File: src/rtl/mips_bus_pkg.sv
// Shared types and constants for the CPU-side memory bus.
package mips_bus_pkg;

    localparam int unsigned ADDR_W = 32;
    localparam int unsigned DATA_W = 32;
    localparam int unsigned BE_W   = 4;

    localparam logic [BE_W-1:0] BE_WORD = 4'hF;

    typedef enum logic [1:0] {
        IDLE    = 2'd0,
        GRANT_I = 2'd1,
        GRANT_D = 2'd2
    } arb_state_t;

    typedef enum logic {
        M_I = 1'b0,
        M_D = 1'b1
    } master_t;

    // Command presented to the shared Avalon-MM slave.
    typedef struct packed {
        logic [ADDR_W-1:0] address;
        logic              read;
        logic              write;
        logic [BE_W-1:0]   byteenable;
        logic [DATA_W-1:0] writedata;
    } avm_cmd_t;

endpackage

File: src/rtl/bus_wait_timer.sv
// Saturating stall counter; flags the cycle on which MAX_WAIT stalls have been seen.
module bus_wait_timer #(
    parameter int unsigned MAX_WAIT = 64
) (
    input  logic clk,
    input  logic reset,
    input  logic clear,
    input  logic stall,
    output logic expire
);

    localparam int unsigned CW = $clog2(MAX_WAIT + 1);

    logic [CW-1:0] wait_cnt;

    // Count stalled cycles, hold at the top value instead of wrapping.
    always_ff @(posedge clk or negedge reset) begin
        if (!reset) begin
            wait_cnt <= '0;
        end else if (clear) begin
            wait_cnt <= '0;
        end else if (stall && (wait_cnt != CW'(MAX_WAIT))) begin
            wait_cnt <= wait_cnt + CW'(1);
        end
    end

    // The current stalled cycle is the MAX_WAIT-th one.
    always_comb begin
        expire = stall && (wait_cnt == CW'(MAX_WAIT - 1));
    end

endmodule

File: src/rtl/avalon_bus_arbiter.sv
// Round-robin arbiter putting the fetch and load/store ports onto one Avalon-MM slave.
module avalon_bus_arbiter
    import mips_bus_pkg::*;
#(
    parameter int unsigned       MAX_WAIT = 64,
    parameter logic [DATA_W-1:0] ERR_DATA = 32'hDEADBEEF
) (
    input  logic              clk,
    input  logic              reset,
    input  logic [31:0]       i_address,
    input  logic              i_read,
    output logic [31:0]       i_readdata,
    output logic              i_waitrequest,
    input  logic [31:0]       d_address,
    input  logic              d_read,
    input  logic              d_write,
    input  logic [3:0]        d_byteenable,
    input  logic [31:0]       d_writedata,
    output logic [31:0]       d_readdata,
    output logic              d_waitrequest,
    output logic [31:0]       avm_address,
    output logic              avm_read,
    output logic              avm_write,
    output logic [3:0]        avm_byteenable,
    output logic [31:0]       avm_writedata,
    input  logic [31:0]       avm_readdata,
    input  logic              avm_waitrequest,
    output logic              timeout
);

    arb_state_t state;
    master_t    last_grant;
    avm_cmd_t   cmd;

    logic req_i;
    logic req_d;
    logic in_grant;
    logic gnt_req;
    logic expire;
    logic abort;

    assign req_i = i_read;
    assign req_d = d_read | d_write;

    // Granted-master request and watchdog abort qualification.
    always_comb begin
        in_grant = 1'b0;
        gnt_req  = 1'b0;
        case (state)
            GRANT_I: begin
                in_grant = 1'b1;
                gnt_req  = req_i;
            end
            GRANT_D: begin
                in_grant = 1'b1;
                gnt_req  = req_d;
            end
            default: ;
        endcase
        abort = in_grant && gnt_req && expire;
    end

    // Counter is held clear in IDLE, so every grant starts from zero.
    bus_wait_timer #(
        .MAX_WAIT (MAX_WAIT)
    ) u_wait_timer (
        .clk    (clk),
        .reset  (reset),
        .clear  (!in_grant),
        .stall  (in_grant && avm_waitrequest),
        .expire (expire)
    );

    // Arbitration FSM, round-robin history and the registered timeout pulse.
    always_ff @(posedge clk or negedge reset) begin
        if (!reset) begin
            state      <= IDLE;
            last_grant <= M_D;
            timeout    <= 1'b0;
        end else begin
            timeout <= abort;
            case (state)
                IDLE: begin
                    if (req_i && (!req_d || (last_grant == M_D))) begin
                        state <= GRANT_I;
                    end else if (req_d) begin
                        state <= GRANT_D;
                    end
                end
                GRANT_I: begin
                    if (!req_i) begin
                        state <= IDLE;
                    end else if (!avm_waitrequest || abort) begin
                        state      <= IDLE;
                        last_grant <= M_I;
                    end
                end
                GRANT_D: begin
                    if (!req_d) begin
                        state <= IDLE;
                    end else if (!avm_waitrequest || abort) begin
                        state      <= IDLE;
                        last_grant <= M_D;
                    end
                end
                default: state <= IDLE;
            endcase
        end
    end

    // Slave command and master responses steered by the current grant.
    always_comb begin
        cmd           = '0;
        i_waitrequest = req_i;
        d_waitrequest = req_d;
        i_readdata    = '0;
        d_readdata    = '0;
        case (state)
            GRANT_I: begin
                cmd.address    = i_address;
                cmd.read       = i_read;
                cmd.byteenable = BE_WORD;
                i_waitrequest  = avm_waitrequest && !abort;
                i_readdata     = abort ? ERR_DATA : avm_readdata;
            end
            GRANT_D: begin
                cmd.address    = d_address;
                cmd.read       = d_read && !d_write;
                cmd.write      = d_write;
                cmd.byteenable = d_byteenable;
                cmd.writedata  = d_writedata;
                d_waitrequest  = avm_waitrequest && !abort;
                d_readdata     = (abort && !d_write) ? ERR_DATA : avm_readdata;
            end
            default: ;
        endcase
    end

    assign avm_address    = cmd.address;
    assign avm_read       = cmd.read;
    assign avm_write      = cmd.write;
    assign avm_byteenable = cmd.byteenable;
    assign avm_writedata  = cmd.writedata;

endmodule
File: config.mk
export PLATFORM = asap7
export DESIGN_NAME = avalon_bus_arbiter
export DESIGN_NICKNAME = d
export VERILOG_FILES = /design/src/rtl/mips_bus_pkg.sv /design/src/rtl/bus_wait_timer.sv /design/src/rtl/avalon_bus_arbiter.sv
export SDC_FILE = /design/constraint.sdc
export NUM_CORES = 1
export LEC_CHECK = 0
export ABC_AREA = 1
export ABC_CLOCK_PERIOD_IN_PS = 410
export BUFFER_PORTS_ARGS = -buffer_cell BUFx3_ASAP7_75t_R
export CAP_MARGIN = 10
export CORE_MARGIN = 1.5
export CORE_UTILIZATION = 33
export CORNER = TC
export DETAILED_ROUTE_END_ITERATION = 8
export GPL_TIMING_DRIVEN = 1
export PLACE_DENSITY = 0.79
export SLEW_MARGIN = 20
export SYNTH_ARGS = -nofsm -noshare
export SYNTH_HDL_FRONTEND = slang
export SYNTH_HIERARCHICAL = 1
export SYNTH_MINIMUM_KEEP_SIZE = 0
export SYNTH_SLANG_ARGS = --single-unit
File: constraint.sdc
# times in ps, capacitances in fF
create_clock -name clk -period 410 [get_ports clk]
set_input_delay 41 -clock clk [delete_from_list [all_inputs] [get_ports clk]]
set_output_delay 41 -clock clk [all_outputs]
set_load 2 [all_outputs]
## Word level (Yosys, flattened, before mapping)

Cells that the tools add are included.

- RAM bits: 0
- Bits in latches: 0
- Output and inout bits: 137
- Bits in read-only memories: 0
- Register bits after elaboration: 11
- Logic and storage cells: 60
- Memories kept: 0
- Bits of input ports: 138

- Div/mod/pow operators: 0
- Eq/ne operators: 10
- Multiply operators: 0
- Shifts and indexed selects: 0
- Reduce and logical (&&, ||, !) cells: 19
- Add/subtract/negate cells: 1
- Bitwise logic cells: 1
- Muxes and demuxes: 25
- $lt $le $gt $ge: 0

Operators with widths:

| operator | number |
|---|---|
| 32-bit two-way mux | 5 |
| 33-bit one-hot mux with 2 select lines | 1 |
| 7-bit two-way mux | 2 |
| 2-bit two-way mux | 5 |
| 1-bit logical AND | 9 |
| 1-bit two-way mux | 8 |
| 2-bit inequality test, second input constant | 4 |
| 4-bit one-hot mux with 2 select lines | 1 |
| 7-bit by 1-bit adder with 7-bit output, second input constant | 1 |
| 7-bit by 6-bit == test with 1-bit output, second input constant | 1 |
| 7-bit inequality test, second input constant | 1 |
| 2-bit one-hot mux with 3 select lines | 1 |
| 5-bit AND reduction | 1 |
| 1-bit zero test | 4 |
| 1-bit one-hot mux with 2 select lines | 2 |
| 3-bit inequality test, second input constant | 1 |
| 2-bit by 1-bit == test with 1-bit output, second input constant | 1 |
| 2-bit == test, second input constant | 1 |
| 2-bit zero test | 1 |
| 1-bit logical OR | 2 |
| 2-bit by 1-bit inequality test with 1-bit output, second input constant | 1 |
| 2-bit nonzero test | 1 |
| 2-bit OR reduction | 1 |
| 1-bit OR | 1 |

## Longest topological paths before layout

Gate-level depths: netlist (run 1).

- Depth in word-level cells: 10
- Gate-level depth with buffers: 13
- Gate-level depth less buffers: 10

## Cells and area by module

Netlist (run 1), hierarchy kept.

By module, submodules not included:

| module | cells an instance | times used | sequential area each (um2) | area each (um2) |
|---|---|---|---|---|
| avalon_bus_arbiter | 241 | 1 | 1.516 | 24.174 |
| bus_wait_timer | 51 | 1 | 2.654 | 6.809 |

## Worst setup path after synthesis (run 1)

OpenSTA, ideal clock, no wires.

- Path type: register to output
- Start point: register state[1]
- End point: output d_readdata[14]
- Buffers on the path: 1
- Required time: 369.0 ps
- Path slack: -33.9 ps
- Stages on the path, launching flop included: 12
- Arrival: 402.9 ps
- Path through: DFFASRHQNx1 INVx1 NOR2x1 NOR2x1 NOR2x1 NAND3x1 INVx1 INVx1 AOI21x1 NAND2x2 BUFx6f AND2x4

- Word-level cells in the longest chain between the ends: 9
- Elaborated cells between the ends (all ways): 12
- Those cells by class: eq/ne (2); mux (4); reduce/logical (6)

RTL lines:

| what | RTL line | RTL |
|---|---|---|
| start: declaration | avalon_bus_arbiter.sv:31 | `arb_state_t state;` |
| start signal: assignment | avalon_bus_arbiter.sv:77 | `state <= IDLE;` |
| start signal: assignment | avalon_bus_arbiter.sv:85 | `state <= GRANT_I;` |
| start signal: assignment | avalon_bus_arbiter.sv:87 | `state <= GRANT_D;` |
| 2-bit == test or 2-bit by 1-bit == test with 1-bit output (tied branches) | avalon_bus_arbiter.sv:49 | `case (state)` |
| 2-bit OR reduction (no line) * | n/a |  |
| 1-bit two-way mux * | avalon_bus_arbiter.sv:49 |  |
| 1-bit logical AND * | avalon_bus_arbiter.sv:70 | `.stall (in_grant && avm_waitrequest),` |
| 1-bit logical AND * | bus_wait_timer.sv:29 | `expire = stall && (wait_cnt == CW'(MAX_WAIT - 1));` |
| net expire | avalon_bus_arbiter.sv:39 | `logic expire;` |
| 1-bit logical AND * | avalon_bus_arbiter.sv:60 | `abort = in_grant && gnt_req && expire;` |
| 1-bit logical AND * | avalon_bus_arbiter.sv:133 | `d_readdata = (abort && !d_write) ? ERR_DATA : avm_readdata;` |
| 32-bit two-way mux * | avalon_bus_arbiter.sv:133 |  |
| 32-bit two-way mux * | avalon_bus_arbiter.sv:118 | `case (state)` |
| end: declaration | avalon_bus_arbiter.sv:19 | `output logic [31:0] d_readdata,` |

Mark *: on every way through the listed nets, which the timed path passes. The rest lies on a longest branch.

## Worst setup path after layout (run 1)

- Start point: register state[0]
- End point: output d_readdata[8]

Same word-level chain as after synthesis.

==> results of run 1 <==
==> flip-flops by register name, indices dropped and copies added (netlist names) <==
name and flops:
u_wait_timer/wait_cnt 7, timeout 1, state 2, last_grant 1
==> power by group through the flow <==
stage	sequential, uW	combinational, uW	clock, uW
after CTS	34.2	574	29.3
final	34.2	573	28.9
after global routing	34.5	597	30.2
after detailed placement	35.1	571	0
after global placement	34.9	565	0
after floorplan	37.2	329	0
==> per-layer routing <==
metal	track usage	share of wire	vias to the layer above
M2	0.203	0.30	1997
M7	0	0	-
M1	-	-	1557
M4	0.0652	0.15	187
M3	0.192	0.41	408
M5	0.0734	0.14	0
M6	0	0	0
==> synth_stat cells, types with 3 or more instances <==
library cell | instances | share of area
AND3x1 | 51 | 0.14
AND2x4 | 9 | 0.042
BUFx2 | 22 | 0.052
NAND2x2 | 4 | 0.019
AO22x1 | 32 | 0.14
NAND3x1 | 3 | 0.016
INVx1 | 42 | 0.059
OA21x2 | 25 | 0.082
AND2x2 | 4 | 0.011
DFFASRHQNx1 | 11 | 0.13
NOR3x1 | 3 | 0.016
AOI21x1 | 31 | 0.12
OAI21x1 | 9 | 0.034
BUFx6f | 3 | 0.014
NOR2x1 | 14 | 0.040
AO21x1 | 5 | 0.014
NAND2x1 | 7 | 0.020
==> cells by family after synthesis <==
kind of cell    synth area share
simple gates               0.328
buf+inv                    0.139
other cells              0.00282
flops                      0.135
compound gates             0.396
==> timing repair <==
action / CTS / global route
gates resized for setup: 4 / 8
setup buffers: 4 / 3
pin swaps: 1 / 3
hold buffers: 1 / 0
endpoints found under the setup margin: 58 / 60
endpoints found under the hold margin: 11 / 0
cloned: 1 / 2
==> placed cells by master (no fill, tap or decap), drive strengths merged <==
master,count
NOR2,16
AOI21,31
NAND2,11
NAND3,3
OAI21,9
TIEHI,11
AOI22,1
INV,46
AO22,32
BUF,302
OAI22,1
OR3,2
AND3,51
AO21,5
NOR3,3
DFFASRHQN,11
OR2,2
AO32,1
OA21,25
AND2,13
==> layout make-up <==
class	instances	share of cell area
Clock buffer	4	0.00725
Inverter	46	0.0370
Multi-Input combinational cell	206	0.387
Sequential cell	11	0.0715
Tap cell	70	0.0350
Tie cell	11	0.00825
Timing Repair Buffer	298	0.454
==> stage by stage <==
stage,instances,util,setup WS [ps],cell area [um^2]
6_report,646,0.638,13.1,58.3
5_1_grt,646,0.638,1.62,58.3
4_1_cts,641,0.631,0.507,57.7
3_5_place_dp,631,0.619,18.7,56.6
3_3_place_gp,631,0.619,24.8,56.6
2_1_floorplan,301,-,6.95,31.5
==> path summary, 6_finish.rpt <==
kind | end | from | depth (start not counted)
setup / recovery | d_readdata[8] | state[0]$_DFFE_PN0P_ | 12
hold / removal | u_wait_timer/wait_cnt[0]$_DFFE_PN0P_ | reset | 2
setup reg to reg | timeout$_DFF_PN0_ | u_wait_timer/wait_cnt[1]$_DFFE_PN0P_ | 7
hold reg to reg | last_grant$_DFFE_PN1P_ | last_grant$_DFFE_PN1P_ | 3
max in group asynchronous | last_grant$_DFFE_PN1P_ | reset | 2
min in group clk | state[0]$_DFFE_PN0P_ | avm_waitrequest | 3
==> impl_metrics.csv, run 1 <==
group,metric,value,unit
pwr,switching_share,0.478,
worst_setup_path,critPathBufInv,5,
global_route,grt_overflow_total,0,
synthesis,syn_avg_cell_area,0.106,um^2
synthesis,yosysWarnings,33,
route,drt.antenna.violating_nets,0,
route,routed_via_density,6.42,
worst_setup_path,path_class,"flop to primary output",
synthesis,synth_flop_cell,"DFFASRHQNx1",
die,die_width,12.7,um
die,num_rows,35,
worst_setup_path,critPathMaxFanout,8,
route,wl,1510,um
timing,worst_pin_slew,178,ps
timing,rsz0062_at_grt,"false",
final_layout,synthToLayoutAreaGrowth,88.2,%
timing,finalSetupViolCount,0,
timing,finalHoldViolations,0,
route,wl_m4,227,um
worst_setup_path,critPathTopFamily,"simple AND/OR/NAND/NOR gates",
worst_setup_path,startpoint_type,"flop",
synthesis,ys_async_sr_fraction,1.00,
worst_setup_path,r2r_slack,129,ps
clocking,clk_latency,41,ps
pwr,vdd_drop_max,3.35,mV
die,ios,275,
route,first_iter_violations,69,
worst_setup_path,cp.arrival,356,ps
final_layout,fin_nets,715,
worst_setup_path,slowest_delay,81,ps
clocking,cts_buffer_depth,2,
timing,max_clock_freq,2.52,GHz
clocking,cts.sinks,11,
place,gp_congestion,0.600,
status,status,"completed",
pwr,fin_total_pwr,636,uW
clocking,numCtsBuffers,3,
final_layout,antenna_cells,0,
die,core_area,91.3,um^2
route,wl_m2,461,um
worst_setup_path,worst_setup_path_end_kind,"primary output",
die,die_area,161,um^2
place,hpwl,1320,um
pwr,p_per_area,10900,nW/um^2
pwr,pwr-share-seq,0.054,
route,vias,4149,
timing,drv_slew,0,
pwr,combPwrFrac,0.901,
timing,fin_crit_sh,0.968,
worst_setup_path,crit_top_cell,"NOR2x2",
clocking,clkTransAtPathRegs,23,ps
die,initial_core_util,0.339,
timing,setup_tns,0,ps
place,port_buffers,274,
final_layout,regArea,4.17,um^2
pwr,intPower,332,uW
pwr,p_switching,304,uW
synthesis,seq_area_frac_synth,0.135,
worst_setup_path,required,369,ps
final_layout,fill_cells,504,
synthesis,postSynthCellCount,292,
final_layout,multi_input_area,22.6,um^2
synthesis,ys_types,27,
timing,relSlewSlack,0.445,
hold_path,hold_path.class,"input port to async pin",
timing,skew,2.89,ps
timing,whs,6.85,ps
synthesis,syn-cell-area,31.0,um^2
clocking,h-tree-depth,1,
worst_setup_path,cp_slowest_cell,"DFFASRHQNx1",
clocking,cts_tree,"built",
pwr,p_leak,0.0626,uW
timing,layout_min_cycle_time,397,ps
route,dr_wl_m3,618,um
flow_run,drv_cap,0,
route,avgRoutedWirePerCell,2.34,um
global_route,grt_first_pass_wirelength,2230,um
final_layout,drive_gt1_frac,0.622,
global_route,grt_max_degree,72,
route,drc,0,
route,drtPass1Iterations,2,
clocking,cts_root_buffer,"BUFx2",
synthesis,synth-seq-cells,11,
global_route,grt_pass1_vias,3885,
die,die_h,12.7,um
global_route,track_usage,0.108,
worst_setup_path,crit_chain,"INVx3 -> NOR2x2 -> NOR2x2 -> NOR2x2 -> NAND3x1 -> INVx2 -> INVx3 -> AOI21x1 -> NAND2x2 -> BUFx6f -> AND2x2 -> BUFx3",
pwr,clkPwrFrac,0.045,
Power figures use the tool's default switching activity.
==> inputs of run 2 (changes only) <==
--- a/config.mk
+++ b/config.mk
@@ -10,14 +10,12 @@
 export BUFFER_PORTS_ARGS = -buffer_cell BUFx3_ASAP7_75t_R
 export CAP_MARGIN = 10
 export CORE_MARGIN = 1.5
-export CORE_UTILIZATION = 33
+export CORE_UTILIZATION = 34
 export CORNER = TC
 export DETAILED_ROUTE_END_ITERATION = 8
 export GPL_TIMING_DRIVEN = 1
-export PLACE_DENSITY = 0.79
+export PLACE_DENSITY = 0.8
 export SLEW_MARGIN = 20
 export SYNTH_ARGS = -nofsm -noshare
 export SYNTH_HDL_FRONTEND = slang
-export SYNTH_HIERARCHICAL = 1
-export SYNTH_MINIMUM_KEEP_SIZE = 0
 export SYNTH_SLANG_ARGS = --single-unit
==> run 2 against run 1 <==
  * Via count decreased by 3.8%
  * Worst hold slack improved by 0.47 ps
  * Routed wire length decreased by 3.3%
  * Sequential power increased by 27%
  * Core utilization decreased by 1.2 points
  * Clock-buffer cell count unchanged
  * Worst setup slack improved by 3.0 ps
  * Clock skew increased by 0.056 ps
  * Non-clock buffer count decreased by 10
  * Sequential share of layout area increased by 0.14 points
  * Die area about the same
  * Fmax increased by 0.76%
==> impl_metrics.csv, run 2 <==
group,metric,value,unit
synthesis,syn-cell-area,31.9,um^2
place,port_buffers,274,
synthesis,synth_area_leader_cell,"AOI21x1",
route,dr_wl_m3,623,um
worst_setup_path,startpoint_type,"flop",
flow_run,drv_cap,0,
timing,max_clock_freq,2.54,GHz
clocking,h-tree-depth,1,
timing,whs,7.32,ps
timing,finalHoldViolations,0,
worst_setup_path,critPathBufInv,2,
clocking,cts_root_buffer,"BUFx2",
worst_setup_path,crit_chain,"NOR2x2 -> NAND2x1 -> NOR2x2 -> NAND2x2 -> BUFx3 -> AOI21x1 -> BUFx3",
final_layout,drive_gt1_frac,0.574,
die,initial_core_util,0.349,
final_layout,fill_cells,556,
timing,fin_crit_sh,0.961,
pwr,fin_total_pwr,605,uW
worst_setup_path,slowest_delay,77,ps
route,first_iter_violations,107,
synthesis,ys_top_cells_by_area,"AOI21x1 (19%), AO22x1 (13%), DFFASRHQNx1 (13%)",
place,pre_cts_ws,56.6,ps
global_route,track_usage,0.105,
final_layout,antenna_cells,0,
route,drtPass1Iterations,4,
route,wl,1460,um
timing,drv_slew,0,
route,drt.antenna.violating_nets,0,
synthesis,synth_flop_cell,"DFFASRHQNx1",
route,drc,0,
final_layout,finalCoreUtilization,0.626,
pwr,p_leak,0.0581,uW
clocking,cts_tree,"built",
timing,relSlewSlack,0.642,
global_route,grt_pass1_vias,3835,
final_layout,synthToLayoutAreaGrowth,79.4,%
clocking,clkTransAtPathRegs,22,ps
synthesis,yosysWarnings,1,
timing,rsz0062_at_grt,"false",
synthesis,postSynthCellCount,288,
clocking,cts_buffer_depth,2,
timing,layout_min_cycle_time,394,ps
global_route,grt_max_degree,50,
timing,finalSetupViolCount,0,
worst_setup_path,required,369,ps
worst_setup_path,worst_setup_path_end_kind,"primary output",
place,gp_congestion,0.562,
worst_setup_path,path_class,"flop to primary output",
global_route,grt_overflow_total,0,
final_layout,largest_register,"u_wait_timer.wait_cnt",
pwr,vdd_drop_max,3.30,mV
route,top_layer,"M5",
synthesis,seq_area_frac_synth,0.131,
worst_setup_path,cp_slowest_cell,"DFFASRHQNx1",
die,num_rows,35,
die,ios,275,
worst_setup_path,critPathMaxFanout,14,
status,status,"completed",
final_layout,mostFrequentLayoutCell,"BUFx3",
timing,fin_ws,16.1,ps
synthesis,ys_types,26,
route,avgRoutedWirePerCell,2.32,um
global_route,grt_first_pass_wirelength,2170,um
route,routed_via_density,6.32,
die,core_area,91.3,um^2
timing,setup_tns,0,ps
synthesis,synth_common_cells,"AOI21x1 (53), AND3x1 (46), INVx1 (43), AO22x1 (32), BUFx2 (21)",
clocking,clk_latency,41,ps
synthesis,syn_avg_cell_area,0.111,um^2
synthesis,ys_async_sr_fraction,1.00,
timing,worst_pin_slew,115,ps
die,die_width,12.7,um
pwr,p_per_area,10600,nW/um^2
synthesis,synth-seq-cells,11,
timing,skew,2.95,ps
synthesis,synth_top_area_share,0.194,
place,hpwl,1300,um
final_layout,fin_nets,700,
worst_setup_path,critPathTopFamily,"simple AND/OR/NAND/NOR gates",
route,wl_m4,192,um
worst_setup_path,cp.arrival,353,ps
die,die_h,12.7,um
clocking,ctsResizeCount,0,
hold_path,hold_path.class,"input port to async pin",
clocking,numCtsBuffers,3,
die,die_area,161,um^2
final_layout,mostFrequentLayoutCells,"BUFx3 (285), AOI21x1 (53), AND3x1 (46)",
route,vias,3990,
synthesis,synth.most_common_cell,"AOI21x1",
clocking,cts.sinks,11,
final_layout,reg_top3,"u_wait_timer.wait_cnt (7), state (2)",
final_layout,largest_reg_flops,7,
route,wl_m2,429,um
==> run 2: metrics by stage <==
stage                     cells  area, um^2
after CTS                   628        56.8
final                       631        57.2
after global routing        631        57.2
after global placement      623        56.5
after detailed placement    623        56.5
after floorplan             298        32.3
==> run 2: routing by layer <==
metal	vias up	global-route usage
M1	1518	-
M2	1891	0.189
M3	380	0.195
M4	201	0.0552
M5	0	0.0799
M6	0	0
M7	-	0
==> run 2: cells by family (layout without fill, tap and decap cells) <==
| group | count (synthesis) | after routing | synth area share |
|---|---|---|---|
| other cells | 1 | 11 | 0.00137 |
| simple gates | 93 | 93 | 0.304 |
| compound gates | 104 | 104 | 0.389 |
| buf+inv | 74 | 337 | 0.150 |
| flops | 11 | 11 | 0.131 |
| xor+xnor | 5 | 5 | 0.0251 |
==> run 2: final cells by class <==
| cell class | instances | area (um^2) | share of cell area |
|---|---|---|---|
| Timing Repair Buffer | 288 | 25.3 | 0.442 |
| Multi-Input combinational cell | 202 | 22.9 | 0.400 |
| Sequential cell | 11 | 4.17 | 0.0729 |
| Tap cell | 70 | 2.04 | 0.0357 |
| Inverter | 45 | 2.03 | 0.0354 |
| Tie cell | 11 | 0.481 | 0.00841 |
| Clock buffer | 4 | 0.292 | 0.00510 |
==> run 2: worst reg2reg max path: cells and delay by family (launching register included) <==
family	cells	stage delay, ps
AND/OR/NAND/NOR	2	76
flip-flops	1	82
AO/OA/AOI/OAI	2	40
buffers and inverters	3	121
==> run 2: path summary, 6_finish.rpt <==
check / startpoint / endpoint / slack, ps / cells past startpoint
min in group clk: i_read / state[0]$_DFFE_PN0P_ / 27 / 3
max: u_wait_timer.wait_cnt[0]$_DFFE_PN0P_ / i_readdata[7] / 16 / 7
max reg2reg: state[1]$_DFFE_PN0P_ / u_wait_timer.wait_cnt[6]$_DFFE_PN0P_ / 73 / 7
min reg2reg: u_wait_timer.wait_cnt[2]$_DFFE_PN0P_ / u_wait_timer.wait_cnt[2]$_DFFE_PN0P_ / 66 / 1
max in group asynchronous: reset / last_grant$_DFFE_PN1P_ / 371 / 2
min: reset / u_wait_timer.wait_cnt[0]$_DFFE_PN0P_ / 7 / 2
==> run 2: repair_timing <==
item                                   4_1_cts  5_1_grt
setup endpoints to repair                    0       48
hold buffers                                 1        0
endpoints found under the hold margin       11        0
setup buffers                                0        3
==> run 2: where the power goes <==
part | internal [uW] | total [uW] | switching, uW
clock network | 9.88 | 20.7 | 10.8
registers | 33.4 | 43.3 | 9.89
logic | 262 | 541 | 278
==> inputs of run 3 (changes only) <==
--- a/config.mk
+++ b/config.mk
@@ -9,12 +9,12 @@
 export ABC_CLOCK_PERIOD_IN_PS = 410
 export BUFFER_PORTS_ARGS = -buffer_cell BUFx3_ASAP7_75t_R
 export CAP_MARGIN = 10
-export CORE_MARGIN = 1.5
 export CORE_UTILIZATION = 34
 export CORNER = TC
 export DETAILED_ROUTE_END_ITERATION = 8
 export GPL_TIMING_DRIVEN = 1
 export PLACE_DENSITY = 0.8
+export RECOVER_POWER = 50
 export SLEW_MARGIN = 20
 export SYNTH_ARGS = -nofsm -noshare
 export SYNTH_HDL_FRONTEND = slang
==> run 3 against run 2 <==
  * Register-to-register slack is essentially flat
  * Final area shrank 1.9%
  * Highest routed layer unchanged
  * Flip-flop and latch count is the same
  * Worst setup slack gained 5.1 ps
  * Fmax grew 1.3%
  * Clock-buffer cell count is the same
  * Combinational power shrank 6.3%
  * Power shrank 4.1%
  * Die area shrank 15%
  * Worst hold slack gained 4.0 ps
  * Global-route usage grew 0.51 points
==> impl_metrics.csv, run 3 (same netlist as run 2, synthesis figures left out) <==
group,metric,value,unit
pwr,p_per_area,10300,nW/um^2
worst_setup_path,startpoint_type,"flop",
global_route,grt_max_degree,50,
worst_setup_path,path_class,"flop to primary output",
clocking,cts_root_buffer,"BUFx2",
global_route,grt_pass1_vias,3790,
timing,relSlewSlack,0.526,
clocking,cts_tree,"built",
worst_setup_path,r2r_cells,7,
route,first_iter_violations,62,
die,ios,275,
clocking,clkTransAtPathRegs,23,ps
route,wl,1300,um
route,routed_via_density,6.27,
worst_setup_path,r2r_slack,73,ps
final_layout,final_cell_area,56.1,um^2
place,hpwl,1130,um
flow_run,drv_cap,0,
final_layout,fin_nets,699,
worst_setup_path,required,369,ps
pwr,combPwrFrac,0.876,
final_layout,reg_top3,"u_wait_timer.wait_cnt (7), state (2)",
timing,whs,11.4,ps
timing,finalSetupViolCount,0,
final_layout,drive_gt1_frac,0.566,
final_layout,mostFrequentLayoutCells,"BUFx3 (224), BUFx2 (64), AOI21x1 (53)",
worst_setup_path,critPathTopFamily,"simple AND/OR/NAND/NOR gates",
worst_setup_path,crit_chain,"NOR2x1 -> NAND2x1 -> NOR2x1 -> NAND2x2 -> BUFx3 -> AND3x1 -> BUFx3",
status,status,"completed",
worst_setup_path,cp.arrival,348,ps
timing,max_clock_freq,2.57,GHz
timing,setup_tns,0,ps
place,gp_congestion,0.543,
pwr,vdd_drop_max,3.04,mV
final_layout,antenna_cells,0,
clocking,cts.sinks,11,
die,die_h,11.7,um
clocking,numCtsBuffers,3,
timing,drv_slew,0,
timing,layout_min_cycle_time,389,ps
route,vias,3950,
route,drt.antenna.violating_nets,0,
timing,rsz0062_at_grt,"false",
timing,worst_pin_slew,152,ps
route,avgRoutedWirePerCell,2.07,um
hold_path,hold_path.class,"input port to async pin",
worst_setup_path,cp_slowest_cell,"DFFASRHQNx1",
global_route,grt_first_pass_wirelength,1940,um
final_layout,largest_register,"u_wait_timer.wait_cnt",
die,die_width,11.7,um
pwr,p_switching,291,uW
route,drtPass1Iterations,2,
pwr,pwr-share-seq,0.074,
worst_setup_path,critPathMaxFanout,10,
worst_setup_path,r2r-start,"state[1]$_DFFE_PN0P_",
die,initial_core_util,0.351,
die,core_area,90.8,um^2
pwr,switching_share,0.502,
pwr,p_leak,0.0553,uW
clocking,clk_latency,41,ps
pwr,intPower,288,uW
worst_setup_path,r2r-end,"u_wait_timer.wait_cnt[2]$_DFFE_PN0P_",
clocking,cts_buffer_depth,2,
die,num_rows,35,
global_route,track_usage,0.110,
final_layout,largest_reg_flops,7,
pwr,clkPwrFrac,0.050,
worst_setup_path,worst_setup_path_end_kind,"primary output",
final_layout,synthToLayoutAreaGrowth,76.0,%
global_route,grt_overflow_total,0,
timing,skew,3.30,ps
clocking,h-tree-depth,1,
place,placed_area,56.5,um^2
route,drc,0,
die,die_area,137,um^2
final_layout,mostFrequentLayoutCell,"BUFx3",
worst_setup_path,slowest_delay,73,ps
final_layout,fill_cells,553,
timing,finalHoldViolations,0,
final_layout,finalCoreUtilization,0.618,
worst_setup_path,critPathBufInv,2,
place,port_buffers,274,
timing,fin_crit_sh,0.948,
-- run 3: cell types whose count changed in the layout (fill, tap and decap cells not counted), sizes merged --
cell  change
BUF       -1
-- run 3: layout make-up --
cell class                      count  area, um^2  area share
Sequential cell                    11        4.17      0.0743
Inverter                           45        2.03      0.0361
Tap cell                           70        2.04      0.0364
Multi-Input combinational cell    202        22.7       0.404
Clock buffer                        4       0.423     0.00753
Timing Repair Buffer              287        24.3       0.434
Tie cell                           11       0.481     0.00857
-- run 3: per-stage QoR --
step                instances  power, uW  worst slack (ps)
floorplan                 298        363               123
global placement          622        576              67.2
detailed placement        622        580              59.5
CTS                       627        610              9.74
global route              630        606              6.48
finish                    630        580              21.2
-- run 3: worst max-delay path by stage --
stage                                               from              to  cells past startpoint  slack, ps
floorplan                           state[1]$_DFFE_PN0P_  i_readdata[17]                      7        123
global placement    u_wait_timer.wait_cnt[0]$_DFFE_PN0P_  i_readdata[14]                      7         67
detailed placement  u_wait_timer.wait_cnt[0]$_DFFE_PN0P_  d_readdata[24]                      7         60
CTS                 u_wait_timer.wait_cnt[0]$_DFFE_PN0P_  d_readdata[24]                      7         10
global route                        state[1]$_DFFE_PN0P_  i_readdata[12]                      7          6
finish              u_wait_timer.wait_cnt[0]$_DFFE_PN0P_  i_readdata[14]                      7         21
-- run 3: metal layers --
| layer | vias up | part of all wire | GRT usage | wire length (um) |
|---|---|---|---|---|
| M1 | 1516 | - | - | - |
| M2 | 1884 | 0.30 | 0.214 | 393 |
| M3 | 369 | 0.44 | 0.219 | 578 |
| M4 | 181 | 0.13 | 0.0437 | 166 |
| M5 | 0 | 0.13 | 0.0603 | 164 |
| M6 | 0 | 0 | 0 | 0 |
| M7 | - | 0 | 0 | 0 |
-- run 3: power groups by stage --
stage / clock (uW) / combinational (uW) / sequential (uW)
5_1_grt: 31.0 / 532 / 43.7
6_report: 28.9 / 507 / 43.1
3_5_place_dp: 0 / 535 / 45.2
4_1_cts: 29.5 / 536 / 44.6
2_1_floorplan: 0 / 320 / 43.1
3_3_place_gp: 0 / 531 / 44.6
-- run 3: what timing repair did --
item,CTS,global route
hold endpoints to repair,11,0
gates resized for setup,0,0
setup buffers,0,3
hold buffers,1,0
endpoints found under the setup margin,0,7
